===== src/rtl/bcd_pkg.sv =====
// Shared BCD definitions: digit type, decade limits and a validity helper
// used by the counter top level and its per-decade sub-module.
package bcd_pkg;

    localparam int DIGIT_W = 4;

    typedef logic [DIGIT_W-1:0] bcd_t;

    localparam bcd_t BCD_MAX = 4'd9;
    localparam bcd_t BCD_MIN = 4'd0;

    function automatic logic is_bcd(input bcd_t v);
        return (v <= BCD_MAX);
    endfunction

endpackage


===== src/rtl/bcd_digit.sv =====
// One BCD decade: clear, parallel load (invalid digits load as 0) and an
// externally enabled up/down step that wraps 9<->0.
module bcd_digit
    import bcd_pkg::*;
(
    input  logic clk,
    input  logic rst_n,
    input  logic step,
    input  logic up,
    input  logic load,
    input  bcd_t load_d,
    input  logic clr,
    output bcd_t d,
    output logic is_max,
    output logic is_min
);

    assign is_max = (d == BCD_MAX);
    assign is_min = (d == BCD_MIN);

    // NOTE: state registers use non-blocking assignments so every decade
    // samples its neighbours' pre-edge values in the same clock edge.
    always_ff @(posedge clk or negedge rst_n) begin
        if (!rst_n) begin
            d <= BCD_MIN;
        end else if (clr) begin
            d <= BCD_MIN;
        end else if (load) begin
            d <= is_bcd(load_d) ? load_d : BCD_MIN;
        end else if (step) begin
            if (up) begin
                d <= is_max ? BCD_MIN : d + 4'd1;
            end else begin
                d <= is_min ? BCD_MAX : d - 4'd1;
            end
        end
    end

endmodule


===== src/rtl/bcd_updown_counter.sv =====
// Multi-decade synchronous BCD up/down counter with terminal count, sticky
// wrap flag and a load-error pulse for non-BCD load digits.
module bcd_updown_counter
    import bcd_pkg::*;
#(
    parameter int DIGITS = 4,
    parameter int TC_REG = 0
) (
    input  logic                      clk,
    input  logic                      rst_n,
    input  logic                      in,
    input  logic                      up,
    input  logic                      load,
    input  logic [DIGIT_W*DIGITS-1:0] load_val,
    input  logic                      clr,
    output logic [DIGIT_W*DIGITS-1:0] cnt,
    output logic                      tc,
    output logic                      ovf,
    output logic                      load_err
);

    logic [DIGITS-1:0] is_max;
    logic [DIGITS-1:0] is_min;
    logic [DIGITS-1:0] step;
    logic [DIGITS-1:0] bad_digit;
    logic [DIGITS:0]   chain_max;
    logic [DIGITS:0]   chain_min;
    logic              tc_term;

    // chain_*[k] is true when every lower decade sits at its wrap value, so
    // all decades step together on one edge with no ripple latency.
    assign chain_max[0] = 1'b1;
    assign chain_min[0] = 1'b1;

    for (genvar k = 0; k < DIGITS; k++) begin : g_digit
        assign chain_max[k+1] = chain_max[k] & is_max[k];
        assign chain_min[k+1] = chain_min[k] & is_min[k];
        assign step[k]        = in & (up ? chain_max[k] : chain_min[k]);
        assign bad_digit[k]   = ~is_bcd(load_val[DIGIT_W*k +: DIGIT_W]);

        bcd_digit u_digit (
            .clk    (clk),
            .rst_n  (rst_n),
            .step   (step[k]),
            .up     (up),
            .load   (load),
            .load_d (load_val[DIGIT_W*k +: DIGIT_W]),
            .clr    (clr),
            .d      (cnt[DIGIT_W*k +: DIGIT_W]),
            .is_max (is_max[k]),
            .is_min (is_min[k])
        );
    end

    assign tc_term = in & (up ? chain_max[DIGITS] : chain_min[DIGITS]);

    always_ff @(posedge clk or negedge rst_n) begin
        if (!rst_n) begin
            ovf      <= 1'b0;
            load_err <= 1'b0;
        end else begin
            load_err <= load & ~clr & (|bad_digit);
            if (clr) begin
                ovf <= 1'b0;
            end else if (!load && tc_term) begin
                ovf <= 1'b1;
            end
        end
    end

    if (TC_REG != 0) begin : g_tc_reg
        logic tc_q;
        always_ff @(posedge clk or negedge rst_n) begin
            if (!rst_n) begin
                tc_q <= 1'b0;
            end else begin
                tc_q <= tc_term;
            end
        end
        assign tc = tc_q;
    end else begin : g_tc_comb
        assign tc = tc_term;
    end

endmodule


===== config.mk =====
export PLATFORM = asap7
export DESIGN_NAME = bcd_updown_counter
export DESIGN_NICKNAME = d
export VERILOG_FILES = /design/src/rtl/bcd_pkg.sv /design/src/rtl/bcd_digit.sv /design/src/rtl/bcd_updown_counter.sv
export SDC_FILE = /design/constraint.sdc
export NUM_CORES = 1
export LEC_CHECK = 0
export BUFFER_PORTS_ARGS = -buffer_cell BUFx2_ASAP7_75t_R
export CAP_MARGIN = 20
export CORE_MARGIN = 3
export CORE_UTILIZATION = 52
export CORNER = BC
export DETAILED_ROUTE_END_ITERATION = 10
export PLACE_DENSITY_LB_ADDON = 0.05
export SLEW_MARGIN = 20
export SYNTH_ARGS = -nofsm -noshare
export SYNTH_HDL_FRONTEND = slang
export SYNTH_SLANG_ARGS = --single-unit

===== constraint.sdc =====
# times in ps, capacitances in fF
create_clock -name clk -period 181 [get_ports clk]
set_input_delay 18.1 -clock clk [delete_from_list [all_inputs] [get_ports clk]]
set_output_delay 18.1 -clock clk [all_outputs]
set_load 5 [all_outputs]

==> impl_metrics.json, run 1 <==
{
  "setup_violations": 6,
  "grt_util_m4_pct": 2.08,
  "n_antenna_cell": 0,
  "postLayoutCoreUtil_pct": 71.9,
  "p_leak_nw": 22.2,
  "synth-xor-area-share_pct": 3.32,
  "power.internal_uw": 308,
  "finalWorstSetupSlack_ps": -44.1,
  "drt_iter0_drc": 49,
  "grt_usage_pct": 5.12,
  "drc": 0,
  "synth.most_common_cell": "INVx1",
  "synth_compound_area_share_pct": 33.7,
  "fin_cells": 380,
  "routabilityCongestion": 0.580,
  "yosysWarningCount": 1,
  "holdPathEnd": "g_digit[0].u_digit.d[0]$_DFFE_PN0P_",
  "synth_comb_area_leader": "compound AO/OA/AOI/OAI gates",
  "final.period_utilization_pct": 124,
  "fmax_mhz": 4440,
  "synthTopCellsByCount": "24 x INVx1, 21 x OA21x2, 19 x NOR2x1",
  "period_needed_ps": 225,
  "power_density_mw_per_mm2": 14600,
  "async_flop_share_pct": 100,
  "synthTopCellsByArea": "DFFASRHQNx1 24%, OA21x2 7.4%, NOR2x1 5.7%",
  "combPwrFrac_pct": 62.2,
  "clock_power_share_pct": 13.0,
  "drt-pass1-iter-count": 4,
  "cts_root_buf": "BUFx2",
  "clkLatencyLatePin_ps": 34,
  "finClkSkew_ps": 2.79,
  "die_area_um2": 181,
  "clk_pin_slew_ps": 24,
  "wirelength_um": 786,
  "cts_tree": "built",
  "end_kind": "output port",
  "synth-simple-area-share_pct": 27.9,
  "slew_headroom_pct": 77.1,
  "rrSetupSlack_ps": -5,
  "rsz0062_at_grt": "true",
  "grt_pass1_vias": 2344,
  "overflow": 0,
  "yosysTopAreaCell": "DFFASRHQNx1",
  "tightest_slew_ps": 73.4,
  "grt_pass1_wl_um": 1200,
  "synth.distinct_cells": 38,
  "hold_slack_ps": 3.88,
  "portBuffers": 40,
  "wl_per_cell_um": 2.07,
  "m2_length_um": 271,
  "vias": 2656,
  "start_util_pct": 55.9,
  "rr_endpoint": "g_digit[1].u_digit.d[0]$_DFFE_PN0P_",
  "critPathKind": "reg -> out",
  "cts.sink_count": 18,
  "irDropWorstVdd_uv": 3290,
  "syn-cell-area_um2": 29.0,
  "nets": 352,
  "cap_violations": 0,
  "r2r_start": "g_digit[0].u_digit.d[0]$_DFFE_PN0P_",
  "use_m2_pct": 11.1,
  "drtAntennaViolNets": 0,
  "p_seq_share_pct": 24.8,
  "worstPathArrival_ps": 207,
  "violations": "negative setup slack",
  "p_sw_share_pct": 43.4,
  "yosysSeqAreaShare_pct": 23.5,
  "power.total_uw": 544,
  "hold-path-cell-count": 4,
  "hp-class": "in -> reg",
  "drive_above_1_share_pct": 49.1,
  "hold_viol": 0,
  "synth_flop_cell": "DFFASRHQNx1",
  "core_um2": 51.9,
  "path_max_fanout": 2,
  "synth_adder_area_share_pct": 0,
  "cts_htree_levels": 1,
  "reg2reg_depth": 7,
  "wl_m3_um": 366,
  "fill_cells": 312,
  "ios": 41,
  "synth_cells": 241,
  "worstSetupStartpointType": "flip-flop",
  "syn_avg_cell_area_um2": 0.120,
  "m4_length_um": 103,
  "drv_slew": 0,
  "grt_busiest_layer": "M2",
  "grt_max_degree": 19,
  "critPathRequiredTime_ps": 163,
  "fp-row-count": 26,
  "synth_top_area_share_pct": 23.5,
  "cts_buffer_depth": 2,
  "grtUsagem3_pct": 9.93,
  "syn2layout_area_growth_pct": 28.7,
  "dp.cells": 367,
  "cts_buffers": 3,
  "die_h_um": 13.5,
  "power.switching_uw": 236,
  "viasPerCell": 6.99,
  "synth-seq-cells": 18,
  "dp_hpwl_um": 629,
  "status": "complete, but fails checks",
  "die_x_um": 13.5,
  "hold_start": "load_val[0]"
}
[state kept, by name, summed over array words and instances (netlist names)]
register / flops
g_digit.u_digit.d: 16
load_err: 1
ovf: 1
[cell families after synthesis]
logic type      after synthesis
xor+xnor                      6
simple gates                 85
other cells                   1
buf+inv                      50
flops                        18
compound gates               81
[layer usage]
metal  share of wire [%]  vias to the layer above
M6                     0                        0
M1                     -                     1024
M3                    47                      189
M5                   5.6                        0
M7                     0                        -
M2                    34                     1414
M4                    13                       29
[worst max-delay path: stages (launching register included)]
cell,delay [ps]
DFFASRHQNx1,48
AND4x2,30
AND5x2,24
AND5x1,26
OA21x2,18
AND2x4,14
BUFx6f,13
[cells in the final DEF (no fill, tap or decap), drive strengths merged]
cell type   n
OA211       7
OAI21       6
AND2        9
AO32        4
AOI21       8
AND4       11
AO21       17
OR3        12
OA22        1
DFFASRHQN  18
OR2         4
AO31        4
XOR2        3
AND5        4
OAI22       1
BUF        93
NAND2       7
INV        27
NAND3       1
AOI22       3
AO33        3
XNOR2       3
AOI211      3
OR4         9
OA21       21
TIEHI      18
AOI221      1
OA31        1
AND3        9
NOR2       19
AO221       1
[power by group through the flow]
stage	sequential (mW)	clock [mW]	combinational, mW
after floorplan	0.133	0	0.248
after global placement	0.138	0	0.322
after detailed placement	0.138	0	0.323
after CTS	0.135	0.0695	0.326
after global routing	0.136	0.0740	0.352
final	0.135	0.0706	0.339
[layout make-up]
class	count	area [um2]	area share, %
tap	52	1.52	4.06
timing repair buffer	90	7.60	20.3
multi-input combinational	172	19.1	51.2
inverter	27	1.28	3.43
clock buffer	3	0.219	0.585
sequential	18	6.82	18.3
tie	18	0.787	2.11
[what timing repair did]
action                     4_1_cts  5_1_grt
hold buffers                     1        2
hold endpoints to repair        18        3
resized for setup                6        6
setup endpoints to repair       11       15
pin swaps                        3        9
setup buffers                    0        8
[per-stage QoR]
step	worst slack, ps	setup TNS [ps]	instance area, um2
after floorplan	-15.5	-80.3	30.0
after global placement	-10.2	-12.4	35.9
after detailed placement	-11.7	-19.0	35.9
after CTS	-44.0	-72.3	36.5
after global routing	-49.4	-105	37.4
final	-44.1	-53.2	37.4
[how the worst max path moves through the flow]
| stage | to | slack (ps) | cells past startpoint | start |
|---|---|---|---|---|
| after CTS | tc | -44 | 7 | g_digit[1].u_digit.d[0]$_DFFE_PN0P_ |
| final | tc | -44 | 6 | g_digit[1].u_digit.d[0]$_DFFE_PN0P_ |
| after global routing | tc | -49 | 6 | g_digit[1].u_digit.d[0]$_DFFE_PN0P_ |
| after floorplan | g_digit[3].u_digit.d[0]$_DFFE_PN0P_ | -16 | 7 | g_digit[1].u_digit.d[1]$_DFFE_PN0P_ |
| after detailed placement | tc | -12 | 6 | g_digit[1].u_digit.d[3]$_DFFE_PN0P_ |
| after global placement | tc | -10 | 6 | g_digit[1].u_digit.d[3]$_DFFE_PN0P_ |
Power figures use the tool's default switching activity.
==> run 2, diff against run 1 <==
==> constraint.sdc (replaced) <==
# times in ps, capacitances in fF
create_clock -name clk -period 181 [get_ports clk]
set_input_delay 0 -clock clk [delete_from_list [all_inputs] [get_ports clk]]
set_output_delay 0 -clock clk [all_outputs]
set_load 5 [all_outputs]
==> impl_metrics.json, run 2 (synthesized netlist as in run 1, its figures left out) <==
{
  "status": "complete, but fails checks",
  "violations": "negative setup slack",
  "reg2reg_depth": 7,
  "top_register": "g_digit.u_digit.d",
  "dp.cells": 362,
  "routabilityCongestion": 0.559,
  "period_needed_ps": 209,
  "fmax_mhz": 4780,
  "hp-class": "in -> reg",
  "cts_buffer_depth": 2,
  "portBuffers": 40,
  "finalSetupTns_ps": -34.6,
  "ios": 41,
  "cts_htree_levels": 1,
  "core_um2": 51.9,
  "drt_iter0_drc": 43,
  "wl_per_cell_um": 2.02,
  "clk_pin_slew_ps": 24,
  "critPathRequiredTime_ps": 181,
  "n_antenna_cell": 0,
  "worstSetupStartpointType": "flip-flop",
  "drc": 0,
  "clkLatencyLatePin_ps": 34,
  "cts_buffers": 3,
  "hold_viol": 0,
  "vias": 2713,
  "drtAntennaViolNets": 0,
  "cts_root_buf": "BUFx2",
  "fill_cells": 335,
  "syn2layout_area_growth_pct": 31.3,
  "fin_cells": 395,
  "die_h_um": 13.5,
  "largest_reg_flops": 16,
  "rrSetupSlack_ps": -4,
  "reg_top3": "g_digit.u_digit.d x16, load_err x1, ovf x1",
  "layout_common_cells": "65 x BUFx2, 41 x BUFx3, 21 x INVx1, 21 x OA21x2, 19 x NOR2x1",
  "power_density_mw_per_mm2": 14300,
  "grt_pass1_vias": 2479,
  "worstPathArrival_ps": 209,
  "tightest_slew_ps": 72.7,
  "setup_violations": 5,
  "wirelength_um": 798,
  "final_common_cell": "BUFx2",
  "viasPerCell": 6.87,
  "multiInputGateArea_um2": 19.1,
  "drv_slew": 0,
  "nets": 367,
  "drive_above_1_share_pct": 51.3,
  "final.period_utilization_pct": 116,
  "cts.sink_count": 18,
  "cts_tree": "built",
  "end_kind": "output port",
  "slew_headroom_pct": 77.3,
  "path_max_fanout": 3,
  "grt_pass1_wl_um": 1230,
  "drt-pass1-iter-count": 4,
  "hold-path-cell-count": 5,
  "rsz0062_at_grt": "true",
  "die_x_um": 13.5,
  "fp-row-count": 26,
  "critPathKind": "reg -> out",
  "die_area_um2": 181,
  "finClkSkew_ps": 2.63,
  "grt_max_degree": 19,
  "start_util_pct": 55.9,
  "grt_usage_pct": 5.14,
  "irDropWorstVdd_uv": 3570,
  "p_leak_nw": 22.4,
  "dp_hpwl_um": 618,
  "cap_violations": 0,
  "regArea_um2": 6.82,
  "finalWorstSetupSlack_ps": -28.4,
  "overflow": 0
}
run 2: critical path, cell delays in order (launching register included):
cell and delay, ps:
DFFASRHQNx1 52, INVx2 12, AND5x2 29, BUFx3 16, AND4x1 20, OA21x2 18, AND2x4 14, BUFx6f 13
run 2: path summary, 6_finish.rpt:
check | start | to
setup / recovery | g_digit[0].u_digit.d[3]$_DFFE_PN0P_ | tc
hold / removal | load_val[1] | g_digit[0].u_digit.d[1]$_DFFE_PN0P_
setup reg to reg | g_digit[1].u_digit.d[3]$_DFFE_PN0P_ | g_digit[2].u_digit.d[3]$_DFFE_PN0P_
hold reg to reg | ovf$_DFFE_PN0P_ | ovf$_DFFE_PN0P_
max in group asynchronous | rst_n | g_digit[2].u_digit.d[0]$_DFFE_PN0P_
min in group asynchronous | rst_n | g_digit[3].u_digit.d[1]$_DFFE_PN0P_
run 2: layout make-up:
| cell class | count | area share [%] |
|---|---|---|
| multi-input combinational | 172 | 50.1 |
| timing repair buffer | 105 | 22.0 |
| sequential | 18 | 17.9 |
| tap | 52 | 3.98 |
| inverter | 27 | 3.33 |
| tie | 18 | 2.07 |
| clock buffer | 3 | 0.574 |
run 2: repair_timing:
action,in CTS,in global routing
setup buffers,1,6
hold endpoints to repair,33,0
hold buffers,23,0
pin swaps,6,7
endpoints found under the setup margin,6,10
gates resized for setup,5,1
run 2: report_power, final:
group | switching, mW | internal [mW]
sequential | 0.0140 | 0.123
clock | 0.0479 | 0.0227
combinational | 0.174 | 0.162
run 2: per-stage QoR:
| step | worst slack, ps | utilization [%] | hold slack [ps] | power (mW) | area [um2] |
|---|---|---|---|---|---|
| floorplan | -15.5 | - | -16.9 | 0.381 | 30.0 |
| global placement | -3.78 | 68.2 | 8.56 | 0.456 | 35.4 |
| detailed placement | -4.88 | 68.2 | 8.42 | 0.457 | 35.4 |
| CTS | -28.6 | 72.3 | 0.702 | 0.536 | 37.6 |
| global route | -33.5 | 73.4 | 0.898 | 0.560 | 38.1 |
| finish | -28.4 | 73.4 | 0.922 | 0.544 | 38.1 |
run 2: layer usage:
layer  wire, um  vias to the layer above  part of all wire (%)  track usage, %
M1            -                     1054                     -               -
M2          259                     1435                    32            10.6
M3          395                      182                    49            10.6
M4          105                       38                    13            2.08
M5           37                        4                   4.6            1.55
M6            0                        0                     0               0
M7            0                        -                     0               0
==> run 3, diff against run 2 <==
Settings changed: REMOVE_ABC_BUFFERS from default to 1.
==> impl_metrics.json, run 3 (synthesized netlist as in run 1, its figures left out) <==
{
  "status": "complete, but fails checks",
  "violations": "negative setup slack",
  "clk_pin_slew_ps": 24,
  "critPathKind": "reg -> out",
  "core_um2": 51.9,
  "start_util_pct": 55.9,
  "die_area_um2": 181,
  "portBuffers": 40,
  "rr_endpoint": "g_digit[1].u_digit.d[3]$_DFFE_PN0P_",
  "m2_length_um": 260,
  "fin_cells": 391,
  "regArea_um2": 6.82,
  "drt-pass1-iter-count": 3,
  "cts_buffers": 3,
  "slew_headroom_pct": 77.4,
  "ios": 41,
  "die_h_um": 13.5,
  "top_register": "g_digit.u_digit.d",
  "cts_htree_levels": 1,
  "path_max_fanout": 2,
  "wl_per_cell_um": 1.98,
  "fmax_mhz": 4770,
  "reg_top3": "g_digit.u_digit.d x16, load_err x1, ovf x1",
  "hold_viol": 0,
  "critPathRequiredTime_ps": 181,
  "power.switching_uw": 236,
  "cap_violations": 0,
  "drc": 0,
  "fill_cells": 297,
  "p_sw_share_pct": 43.3,
  "final_common_cell": "BUFx2",
  "hp-class": "in -> reg",
  "syn2layout_area_growth_pct": 30.5,
  "fp-row-count": 26,
  "postLayoutCoreUtil_pct": 72.9,
  "finClkSkew_ps": 2.64,
  "finalWorstSetupSlack_ps": -28.8,
  "clock_power_share_pct": 13.0,
  "reg2reg_depth": 8,
  "period_needed_ps": 210,
  "cts_root_buf": "BUFx2",
  "power.internal_uw": 308,
  "cts_tree": "built",
  "vias": 2706,
  "wirelength_um": 776,
  "n_antenna_cell": 0,
  "routabilityCongestion": 0.542,
  "power.total_uw": 544,
  "rsz0062_at_grt": "true",
  "r2r_start": "g_digit[1].u_digit.d[0]$_DFFE_PN0P_",
  "end_kind": "output port",
  "viasPerCell": 6.92,
  "combPwrFrac_pct": 61.7,
  "drive_above_1_share_pct": 50.1,
  "irDropWorstVdd_uv": 3640,
  "worstSetupStartpointType": "flip-flop",
  "multiInputGateArea_um2": 19.1,
  "tightest_slew_ps": 72.3,
  "grt_max_degree": 19,
  "worstPathArrival_ps": 210,
  "rrSetupSlack_ps": -9,
  "final.period_utilization_pct": 116,
  "m4_length_um": 101,
  "layout_common_cells": "64 x BUFx2, 36 x BUFx3, 23 x INVx1",
  "grt_pass1_vias": 2440,
  "dp_hpwl_um": 612,
  "cts.sink_count": 18,
  "grt_pass1_wl_um": 1210,
  "drtAntennaViolNets": 0,
  "wl_m3_um": 373,
  "p_leak_nw": 22.2,
  "crit_path_start": "g_digit[1].u_digit.d[0]$_DFFE_PN0P_",
  "grt_usage_pct": 5.08,
  "largest_reg_flops": 16,
  "drv_slew": 0,
  "die_x_um": 13.5,
  "overflow": 0,
  "pre_cts_slack_ps": -2.15,
  "setup_violations": 3,
  "dp.cells": 358,
  "drt_iter0_drc": 60,
  "cts_buffer_depth": 2,
  "nets": 363,
  "clkLatencyLatePin_ps": 34,
  "power_density_mw_per_mm2": 14400,
  "p_seq_share_pct": 25.3,
  "crit_path_end": "tc",
  "finalSetupTns_ps": -44.5
}
## run 3: repair_timing
action                                  CTS  global route
hold buffers                             22             0
pin swaps                                 4             7
hold endpoints to repair                 32             0
gates resized for setup                   6             5
setup buffers                             1             7
endpoints found under the setup margin    6            10
## run 3: cell type report
type                       instances  area share (%)
clock buffer                       3           0.578
inverter                          27            3.31
multi-input combinational        172            50.4
sequential                        18            18.0
tap                               52            4.00
tie                               18            2.08
timing repair buffer             101            21.6
## run 3: how the worst min path moves through the flow
stage,endpoint,slack [ps],from,depth (start not counted)
finish,g_digit[3].u_digit.d[0]$_DFFE_PN0P_,0.5,load_val[15],4
floorplan,g_digit[0].u_digit.d[0]$_DFFE_PN0P_,-17,rst_n,0
global placement,g_digit[3].u_digit.d[1]$_DFFE_PN0P_,9,rst_n,1
CTS,g_digit[1].u_digit.d[0]$_DFFE_PN0P_,0.05,load_val[7],4
detailed placement,g_digit[3].u_digit.d[1]$_DFFE_PN0P_,9,rst_n,1
global route,g_digit[1].u_digit.d[0]$_DFFE_PN0P_,0.6,load_val[7],4
## run 3: per-layer routing
metal	track usage (%)	share of wire, %	up-vias
M2	10.7	34	1457
M7	0	0	-
M3	10.0	48	168
M4	2.25	13	33
M6	0	0	0
M1	-	-	1046
M5	1.60	5.2	2
## run 3: power groups by stage
stage / Sequential, mW / Combinational (mW) / Clock (mW)
2_1_floorplan: 0.162 / 0.187 / 0
3_3_place_gp: 0.140 / 0.309 / 0
3_5_place_dp: 0.140 / 0.311 / 0
4_1_cts: 0.137 / 0.324 / 0.0695
5_1_grt: 0.139 / 0.349 / 0.0742
6_report: 0.137 / 0.336 / 0.0708
## run 3: worst max-delay path, cell delays in order, from the launching register on
cell and delay, ps:
DFFASRHQNx1 48, AND4x2 31, AND5x2 25, AND5x1 26, OA21x2 18, AND2x4 14
BUFx6f 13
## run 3: through the flow
| stage | hold WS, ps | cell area, um2 |
|---|---|---|
| after CTS | 0.0498 | 37.0 |
| after floorplan | -16.9 | 27.7 |
| final | 0.508 | 37.9 |
| after global placement | 8.80 | 34.9 |
| after detailed placement | 9.17 | 34.9 |
| after global routing | 0.606 | 37.9 |
